<file path="src/rtl/rx_sched_pkg.sv">
`default_nettype none
// +----------------------------------------------------------------------+
// | rx_sched_pkg                                                         |
// | Shared state encoding and constants for the RX capture scheduler.   |
// | Revision: 1.0                                                        |
// +----------------------------------------------------------------------+
package rx_sched_pkg;

  localparam int c_en_width                = 4;
  localparam int c_default_reconfig_cycles = 4;

  typedef enum logic [1:0] {
    ST_IDLE     = 2'd0,
    ST_RECONFIG = 2'd1,
    ST_ARMED    = 2'd2,
    ST_STREAM   = 2'd3
  } state_t;

endpackage
`default_nettype wire

</file>
<file path="src/rtl/rx_burst_counter.sv">
`default_nettype none
// +----------------------------------------------------------------------+
// | rx_burst_counter                                                     |
// | Loadable sample counter; terminal flags the strobe reaching target.  |
// | Revision: 1.0                                                        |
// +----------------------------------------------------------------------+
module rx_burst_counter #(
  parameter int CNT_WIDTH = 32
) (
  input  logic                 clk,
  input  logic                 reset,
  input  logic                 load,
  input  logic [CNT_WIDTH-1:0] load_target,
  input  logic                 clear,
  input  logic                 inc,
  output logic                 terminal
);

  logic [CNT_WIDTH-1:0] r_count;
  logic [CNT_WIDTH-1:0] r_target;
  logic [CNT_WIDTH-1:0] w_count_next;

  assign w_count_next = r_count + 1'b1;
  // A zero target means continuous mode, which never terminates.
  assign terminal     = (r_target != '0) && (w_count_next == r_target);

  always_ff @(posedge clk) begin
    if (reset) begin
      r_count  <= '0;
      r_target <= '0;
    end else begin
      if (load) begin
        r_target <= load_target;
      end
      if (clear) begin
        r_count <= '0;
      end else if (inc) begin
        r_count <= w_count_next;
      end
    end
  end

endmodule
`default_nettype wire

</file>
<file path="src/rtl/rx_capture_scheduler.sv">
`default_nettype none
// +----------------------------------------------------------------------+
// | rx_capture_scheduler                                                 |
// | Sequences capture commands into the timestamping channel packer.    |
// | Revision: 1.0                                                        |
// +----------------------------------------------------------------------+
module rx_capture_scheduler
  import rx_sched_pkg::*;
#(
  parameter int TS_WIDTH        = 64,
  parameter int CNT_WIDTH       = 32,
  parameter int RECONFIG_CYCLES = c_default_reconfig_cycles,
  parameter int OVF_CNT_WIDTH   = 16
) (
  input  logic                     clk,
  input  logic                     reset,
  input  logic [TS_WIDTH-1:0]      timestamp,
  input  logic                     cmd_valid,
  output logic                     cmd_ready,
  input  logic [c_en_width-1:0]    cmd_enables,
  input  logic                     cmd_immediate,
  input  logic [TS_WIDTH-1:0]      cmd_start_time,
  input  logic [CNT_WIDTH-1:0]     cmd_num_samples,
  input  logic                     abort,
  input  logic                     adc_valid,
  output logic                     pack_wr_en,
  output logic [c_en_width-1:0]    pack_enable,
  output logic                     pack_reset,
  input  logic                     pack_overflow,
  output logic                     busy,
  output logic                     done,
  output logic                     late,
  output logic                     cmd_error,
  output logic [OVF_CNT_WIDTH-1:0] ovf_count
);

  localparam int c_rc_w = (RECONFIG_CYCLES > 2) ? $clog2(RECONFIG_CYCLES) : 1;
  localparam logic [c_rc_w-1:0] c_rc_last = c_rc_w'(RECONFIG_CYCLES - 1);

  state_t                   r_state, w_state_next;
  logic [c_en_width-1:0]    r_enables;
  logic                     r_immediate;
  logic [TS_WIDTH-1:0]      r_start_time;
  logic [c_rc_w-1:0]        r_rc_cnt;
  logic                     r_armed_first;
  logic                     r_post_reset;
  logic                     r_done, r_late, r_cmd_error;
  logic [OVF_CNT_WIDTH-1:0] r_ovf_count;
  logic                     r_ovf_prev;

  logic w_accept, w_reject, w_wr_en, w_inc, w_done_set, w_late_set, w_terminal;
  logic w_start_ok;

  assign w_start_ok = r_immediate || (timestamp >= r_start_time);

  rx_burst_counter #(
    .CNT_WIDTH (CNT_WIDTH)
  ) u_burst_counter (
    .clk         (clk),
    .reset       (reset),
    .load        (w_accept),
    .load_target (cmd_num_samples),
    .clear       (w_accept),
    .inc         (w_inc),
    .terminal    (w_terminal)
  );

  always_comb begin
    w_state_next = r_state;
    w_accept     = 1'b0;
    w_reject     = 1'b0;
    w_wr_en      = 1'b0;
    w_inc        = 1'b0;
    w_done_set   = 1'b0;
    w_late_set   = 1'b0;
    case (r_state)
      ST_IDLE: begin
        if (cmd_valid) begin
          if (cmd_enables == '0) begin
            w_reject = 1'b1;
          end else begin
            w_accept     = 1'b1;
            w_state_next = ST_RECONFIG;
          end
        end
      end
      ST_RECONFIG: begin
        if (abort) begin
          w_state_next = ST_IDLE;
        end else if (r_rc_cnt == c_rc_last) begin
          w_state_next = ST_ARMED;
        end
      end
      ST_ARMED: begin
        // Lateness is judged only on the first armed cycle.
        if (abort) begin
          w_state_next = ST_IDLE;
        end else if (r_armed_first && !r_immediate && (timestamp > r_start_time)) begin
          w_late_set   = 1'b1;
          w_state_next = ST_IDLE;
        end else if (adc_valid && w_start_ok) begin
          w_wr_en      = 1'b1;
          w_inc        = 1'b1;
          w_done_set   = w_terminal;
          w_state_next = w_terminal ? ST_IDLE : ST_STREAM;
        end
      end
      ST_STREAM: begin
        if (abort) begin
          w_state_next = ST_IDLE;
        end else if (adc_valid) begin
          w_wr_en    = 1'b1;
          w_inc      = 1'b1;
          w_done_set = w_terminal;
          if (w_terminal) begin
            w_state_next = ST_IDLE;
          end
        end
      end
      default: w_state_next = ST_IDLE;
    endcase
  end

  always_ff @(posedge clk) begin
    if (reset) begin
      r_state       <= ST_IDLE;
      r_rc_cnt      <= '0;
      r_armed_first <= 1'b0;
      r_post_reset  <= 1'b1;
      r_done        <= 1'b0;
      r_late        <= 1'b0;
      r_cmd_error   <= 1'b0;
    end else begin
      r_state       <= w_state_next;
      r_rc_cnt      <= (r_state == ST_RECONFIG) ? r_rc_cnt + 1'b1 : '0;
      r_armed_first <= (r_state == ST_RECONFIG) && (w_state_next == ST_ARMED);
      r_post_reset  <= 1'b0;
      r_done        <= w_done_set;
      r_late        <= w_late_set;
      r_cmd_error   <= w_reject;
    end
  end

  // Command fields; enables persist across captures so the packer keeps its setup.
  always_ff @(posedge clk) begin
    if (reset) begin
      r_enables    <= '0;
      r_immediate  <= 1'b0;
      r_start_time <= '0;
    end else if (w_accept) begin
      r_enables    <= cmd_enables;
      r_immediate  <= cmd_immediate;
      r_start_time <= cmd_start_time;
    end
  end

  always_ff @(posedge clk) begin
    if (reset) begin
      r_ovf_prev  <= 1'b0;
      r_ovf_count <= '0;
    end else begin
      r_ovf_prev <= pack_overflow;
      if (w_accept) begin
        r_ovf_count <= '0;
      end else if ((r_state == ST_STREAM) && pack_overflow && !r_ovf_prev &&
                   (r_ovf_count != '1)) begin
        r_ovf_count <= r_ovf_count + 1'b1;
      end
    end
  end

  assign cmd_ready   = (r_state == ST_IDLE);
  assign busy        = (r_state != ST_IDLE);
  assign pack_wr_en  = w_wr_en;
  assign pack_enable = r_enables;
  assign pack_reset  = r_post_reset || (r_state == ST_RECONFIG);
  assign done        = r_done;
  assign late        = r_late;
  assign cmd_error   = r_cmd_error;
  assign ovf_count   = r_ovf_count;

endmodule
`default_nettype wire

</file>
<file path="config.mk">
export PLATFORM = asap7
export DESIGN_NAME = rx_capture_scheduler
export DESIGN_NICKNAME = d
export VERILOG_FILES = /design/src/rtl/rx_sched_pkg.sv /design/src/rtl/rx_burst_counter.sv /design/src/rtl/rx_capture_scheduler.sv
export SDC_FILE = /design/constraint.sdc
export NUM_CORES = 1
export LEC_CHECK = 0
export ABC_AREA = 1
export BUFFER_PORTS_ARGS = -buffer_cell BUFx4_ASAP7_75t_R
export CORE_MARGIN = 1.5
export CORE_UTILIZATION = 50
export CORNER = BC
export DETAILED_ROUTE_END_ITERATION = 10
export HOLD_SLACK_MARGIN = 3.0
export PLACE_DENSITY = 0.76
export SYNTH_ARGS = -nofsm -noshare
export SYNTH_HDL_FRONTEND = slang
export SYNTH_HIERARCHICAL = 1
export SYNTH_MINIMUM_KEEP_SIZE = 0
export SYNTH_SLANG_ARGS = --single-unit
</file>
<file path="constraint.sdc">
# times in ps, capacitances in fF
create_clock -name clk -period 280 [get_ports clk]
set_clock_uncertainty 5 [all_clocks]
set_input_delay 14 -clock clk [delete_from_list [all_inputs] [get_ports clk]]
set_output_delay 14 -clock clk [all_outputs]
set_load 2 [all_outputs]
</file>
-- Word level (Yosys, flattened, before mapping)
Index checks and enable logic that the tools add are counted.
- $add $sub $neg: 3
- $lt $le $gt $ge: 2
- equality and inequality tests: 7
- mux-type cells: 30
- bitwise gates (word level): 4
- reduce and logical (&&, ||, !) cells: 20
- operators with widths (operator ; count):
    greater-or-equal comparator 64 bit ; 1
    greater-than comparator 64 bit ; 1
    adder 32 x 1 -> 32 bit, second input constant ; 1
    == test 32 bit ; 1
    nonzero test 32 bit ; 1
    two-way mux 2 bit ; 11
    adder 16 x 1 -> 16 bit, second input constant ; 1
    two-way mux 1 bit ; 16
    inequality test 16 bit, second input constant ; 1
    == test 2 bit, second input constant ; 4
    logical AND 1 bit ; 8
    case mux 2 bit (4 select lines) ; 1
    OR reduction 3 bit ; 2
    zero test 4 bit ; 1
    inverter 1 bit ; 4
    case mux 1 bit (2 select lines) ; 2
    OR reduction 2 bit ; 2
    adder 2 x 1 -> 2 bit, second input constant ; 1
    == test 2 x 1 -> 1 bit, second input constant ; 1
    zero test 1 bit ; 2
    zero test 2 bit ; 1
    logical OR 1 bit ; 2
    nonzero test 2 bit ; 1
- register bits after elaboration: 159
- input port bits: 171
- output and inout bits: 27
- word-level logic and storage cells: 80

-- Longest topological paths before layout
- word-level depth: 10
- mapped depth: 20
- depth with buffers taken out: 19

-- By module
Netlist, hierarchy kept.
- modules (own cells, without submodules) (module ; instances ; cells each ; area an instance (µm²) ; seq. area each (µm²)):
    rx_capture_scheduler ; 1 ; 700 ; 87.947 ; 27.702
    rx_burst_counter ; 1 ; 572 ; 67.462 ; 18.662

-- Least setup slack after synthesis
Ideal clock, no wire load.
- path type: reg-to-reg
- from: register u_burst_counter.r_count[8]
- to: register r_state[1]
- library setup time: 15.1 ps
- arrival: 299.9 ps
- data required time: 259.9 ps
- slack: -40.0 ps
- stages on the path, launching flop included: 18
- buffers on the path: 0
- clock period less this slack: 320.0 ps
- cells stage by stage: DFFHQNx1 NOR2x1 NAND2x1 NOR2x1 NAND2x2 INVx1 NAND2x1 NAND2x1 XOR2x2 NOR2x1 NAND2x1 NOR2x1 NAND2x1 NOR2x1 INVx1 OA21x2 OR2x2 OA21x2
- cells in the longest elaborated chain, start to end: 8
- elaborated cells between the ends (all ways): 11
- classes of those cells: add/sub: 1; eq/ne: 1; mux: 8; reduce/logical: 1
- RTL lines (what ; RTL line ; source):
    start: declaration ; rx_burst_counter.sv:19 ; logic [CNT_WIDTH-1:0] r_count;
    start signal: assignment ; rx_burst_counter.sv:38 ; r_count <= w_count_next;
    adder 32 x 1 -> 32 bit (*) ; rx_burst_counter.sv:23 ; assign w_count_next = r_count + 1'b1;
    == test 32 bit (*) ; rx_burst_counter.sv:25 ; assign terminal = (r_target != '0) && (w_count_next == r_target);
    logical AND 1 bit (*) ; rx_burst_counter.sv:25 ;
    via w_terminal ; rx_capture_scheduler.sv:51 ; logic w_accept, w_reject, w_wr_en, w_inc, w_done_set, w_late_set, w_terminal;
    two-way mux 2 bit ; rx_capture_scheduler.sv:105 ; w_state_next = w_terminal ? ST_IDLE : ST_STREAM;
    two-way mux 2 bit ; rx_capture_scheduler.sv:101 ; end else if (adc_valid && w_start_ok) begin
    two-way mux 2 bit ; rx_capture_scheduler.sv:98 ; end else if (r_armed_first && !r_immediate && (timestamp > r_start_time)) begin
    two-way mux 2 bit ; rx_capture_scheduler.sv:96 ; if (abort) begin
    case mux 2 bit (4 select lines) (*) ; rx_capture_scheduler.sv:76 ; case (r_state)
    end signal: assignment ; rx_capture_scheduler.sv:134 ; r_state <= w_state_next;
    end: declaration ; rx_capture_scheduler.sv:40 ; state_t r_state, w_state_next;
The timed path passes the listed nets; every way through them passes the cells marked *.
A chain may end at the register's enable or synchronous reset.

-- Worst setup path in the final report
- from: register r_start_time[61]
- to: output port pack_wr_en
- cells in the longest elaborated chain, start to end: 7
- elaborated cells between the ends (all ways): 9
- classes of those cells: order compare: 2; mux: 4; reduce/logical: 3
- RTL lines (what ; RTL line ; source):
    start: declaration ; rx_capture_scheduler.sv:43 ; logic [TS_WIDTH-1:0] r_start_time;
    start signal: assignment ; rx_capture_scheduler.sv:153 ; r_start_time <= cmd_start_time;
    greater-or-equal comparator 64 bit ; rx_capture_scheduler.sv:54 ; assign w_start_ok = r_immediate || (timestamp >= r_start_time);
    logical OR 1 bit ; rx_capture_scheduler.sv:54 ;
    logical AND 1 bit ; rx_capture_scheduler.sv:101 ;
    two-way mux 1 bit ; rx_capture_scheduler.sv:101 ;
    two-way mux 1 bit (*) ; rx_capture_scheduler.sv:98 ;
    two-way mux 1 bit (*) ; rx_capture_scheduler.sv:96 ;
    case mux 1 bit (2 select lines) (*) ; rx_capture_scheduler.sv:76 ;
    end: declaration ; rx_capture_scheduler.sv:26 ; output logic pack_wr_en,
Mark *: on every way between the ends. The rest lies on a longest branch, timed or not.

==> results list <==
- CP Data Arrival Time: 306 ps
- The worst setup path is captured at an output port.
- The number of global-route vias before repair came to 13767.
* Setup slack, reg-to-reg: -34 ps
- Area overhead of the layout relative to synthesis: 48.7%
- The later pin in the worst-skew pair is clocked with a latency of 65 ps.
- In this run the tightest slew margin relative to its limit is between 50% and 60%.
- Nets in the synthesized netlist: about 1400
- Start-to-end type of the worst setup path: register to output port
- Cell Count Post-Placement: 1778
* Maximum number of pins on one net before global-route repair: 45
* Worst stage delay on the critical path: 46 ps
- Each instance of the synthesized netlist takes up on average about 0.12 sq um.
- Chain of cells forming the critical path: NAND2x1 -> NAND2x1 -> NOR2x1 -> NAND2x1 -> NOR2x1 -> NAND3x1 -> INVx1 -> NAND2x1 -> OAI21x1 -> OAI21x1 -> INVx1 -> AOI21x1 -> NOR2x2 -> BUFx12f -> BUFx6f
- Setup violations remaining at the end of the flow were counted as 36.
- Final routed wirelength across all metal layers: ~4300 microns
* Final-report hold violation count: 0
- Power per cell area: 10900 nW/um^2
- In the finished design, the share of the clock period the worst path needs comes to 116%.
- In this run the core area contains 64 standard-cell rows.
* TritonCTS clock tree: done
- Total I/O pin count: approximately 200
- Synthesized flop and latch total: 159
* Cell types occupying the most area after synthesis: DFFHQNx1 (30%), NAND2x1 (15%), NOR2x1 (8.9%), AOI21x1 (7.4%), OA211x2 (6.3%)
* Sequential-to-total area share from yosys stat: 29.8%
- The H-tree was split into 4 levels.
- Crit path buffers/inverters: 4
- Filler cells: between 1000 and 1500
- Number of nets with antenna violations after routing: 0
- For this run, the detailed router's first-pass iteration total came to 4.
- The final reports fail on negative setup slack.
- Cell family contributing the most delay on the critical path: simple AND/OR/NAND/NOR gates
- Static leakage power: 0.165 uW
- Dpl ws: -28.4 ps
- Setup slack on the critical path of the routed design comes to -45.4 ps.
* Detailed router's first-iteration violation count: between 150 and 200
* Library cell used as clock root buffer: BUFx4
- Setup repair after global routing could not meet its margin everywhere.
* Placer's final routability congestion estimate: between 0.5 and 0.6
- The die covers 426 sq um.
- Total gr overflow: 0
- The min-delay analysis places its worst path in the category input port to register.
- Max-slew violation count: 0
* Area share of the leading cell type in the synthesized netlist: 29.8%
* Overall Global Routing Usage: 12.0%
* Final nets: between 2000 and 2500
- Final design utilization: 76.0%
- The worst-case IR drop observed on VDD is just under 5 mV.
- Total power after layout: 2530 uW
- HPWL after detailed placement: 2880 microns
- Number of distinct library cells after synthesis: 36
- Post-synth top area cell: DFFHQNx1
* WL/cell: 1.94 microns
- Shortest period the worst path allows: 325 ps
- Summing every instance area after synthesis gives 155 sq um.
- Antenna cell count: 0
* Worst-case clock buffer depth: 2
- CP required: 261 ps
* Non-filler cells in the finished layout: 2196
- For this run, design rule violations remaining after detail routing come to 0.
- Vertical extent of the die: slightly above 20 microns
* Num CTS Buffers: 17
* CTS clk-pin slew, worst paths: 13 ps
- Dividing the detail-routed via count by the number of cells gives approximately 6.5.
* Max-cap violation count: 0
- Startpoint Class: register
- Most common cell type on the critical path: NAND2x1
- First-pass GRT wire length: 6690 microns
- Area of the placeable core: 304 sq um
- Maximum operating frequency: 3070 MHz
* Worst slew pin tran: around 150 ps
- # port buffers: around 200
- Summing over every cut layer, the via total after detailed routing is 14202.
- Fraction of final layout cells sized beyond drive strength 1: 54.4%
- Number of warnings printed during yosys synthesis: 33
* Floorplan die width: 20.6 microns
- Post-synthesis instance total: 1272
- Initial core utilization: between 50% and 60%
- TritonCTS Sinks: 159
* CP Max Fanout: 3
- Critical Path Slowest Stage Cell: DFFHQNx1
- Outcome: complete, but fails checks
## worst register-to-register path: cells and delay by family (launching register included)
family / cells / stage delay [ps]
compound gates: 7 / 97
buf+inv: 6 / 81
simple gates: 6 / 77
flops: 1 / 46
## synth_stat cells
library cell and count:
NAND2x1 268, DFFHQNx1 159, NOR2x1 158, INVx1 112, AOI21x1 98, OA211x2 84
OA21x2 65, OAI21x1 47, BUFx2 45, AO21x1 36, XNOR2x2 26, XOR2x2 26
NAND3x1 21, AND2x2 19, AND3x1 15, OAI22x1 13, NAND2x2 12, NOR2x2 11
AND2x4 10, OR4x1 6, AND4x1 5, INVx2 5, NOR3x1 5, AO32x1 4
OR2x2 4, OA22x2 3, XOR2x1 3, AND5x1 2, BUFx12f 2, BUFx6f 2
AND3x2 1, BUFx3 1, BUFx8 1, INVx3 1, INVx8 1, OR3x1 1
## sequential cells by signal, indices dropped and copies added, names as in the netlist, 2 cells and up
name	flops
ovf_count	16
pack_enable	4
r_rc_cnt	2
r_start_time	64
r_state	2
u_burst_counter/r_count	32
u_burst_counter/r_target	32
## path summary, 6_finish.rpt
path                                                            endpoint                     startpoint  depth (start not counted)
worst min register to register                    r_rc_cnt[0]$_SDFF_PP0_         r_rc_cnt[0]$_SDFF_PP0_                          1
worst max-delay path                                          pack_wr_en  r_start_time[61]$_SDFFE_PP0P_                         15
worst min-delay path                       r_start_time[55]$_SDFFE_PP0P_             cmd_start_time[55]                          5
worst max register to register  u_burst_counter/r_count[27]$_SDFFE_PP0P_  r_start_time[61]$_SDFFE_PP0P_                         19
## layout make-up
type	count	area (sq um)	share of cell area (%)
clock buffer	20	4.27	1.85
clock inverter	9	0.685	0.296
inverter	119	5.55	2.40
multi-input combinational	943	99.6	43.1
sequential	159	46.4	20.1
tap	128	3.73	1.61
timing repair buffer	817	70.9	30.7
timing repair inverter	1	0.0875	0.0378
## power breakdown
group	leakage, uW	internal [uW]	switching (uW)	total, uW
combinational	0.134	440	323	763
sequential	0.0258	919	49.2	968
clock	0.00459	450	349	799
total	0.165	1810	721	2530
## what timing repair did
action	CTS	global route
gates resized for setup	26	4
endpoints found under the setup margin	35	36
hold endpoints to repair	121	6
hold buffers	352	6
gates cloned	2	2
setup buffers	17	13
pin swaps	45	19
## routing by layer
metal	global-route usage (%)	wire length, microns
M2	25.6	1470
M3	25.9	2210
M4	2.96	405
M5	3.31	163
M6	0	0
M7	0	0
## metrics by stage
| step | hold WS [ps] | instance area, sq um | TNS, ps |
|---|---|---|---|
| 3_5_place_dp | 22.4 | 196 | -534 |
| 6_report | 7.21 | 231 | -961 |
| 5_1_grt | 3.05 | 231 | -1398 |
| 4_1_cts | 3.10 | 230 | -1134 |
| 2_1_floorplan | -0.198 | 156 | -335 |
| 3_3_place_gp | 22.7 | 196 | -440 |
## logic make-up after synthesis
group / count (synthesis) / synth area share, %
AND/OR/NAND/NOR: 538 / 32.9
AO/OA/AOI/OAI: 350 / 25.3
buffers and inverters: 170 / 6.29
flip-flops: 159 / 29.8
XOR/XNOR: 55 / 5.70
## cells in the final DEF (no fill, tap or decap), drive strengths merged, types with 5 or more instances in the layout
| cell type | instances |
|---|---|
| DFFHQN | 159 |
| NAND3 | 21 |
| AO21 | 36 |
| OAI21 | 47 |
| NOR3 | 5 |
| OR4 | 6 |
| AND3 | 16 |
| BUF | 837 |
| OA211 | 84 |
| XNOR2 | 26 |
| AND4 | 5 |
| XOR2 | 29 |
| INV | 129 |
| OAI22 | 13 |
| AND2 | 29 |
| AOI21 | 98 |
| NAND2 | 280 |
| OA21 | 65 |
| NOR2 | 169 |
No activity file was read; power rests on OpenSTA's default activity.
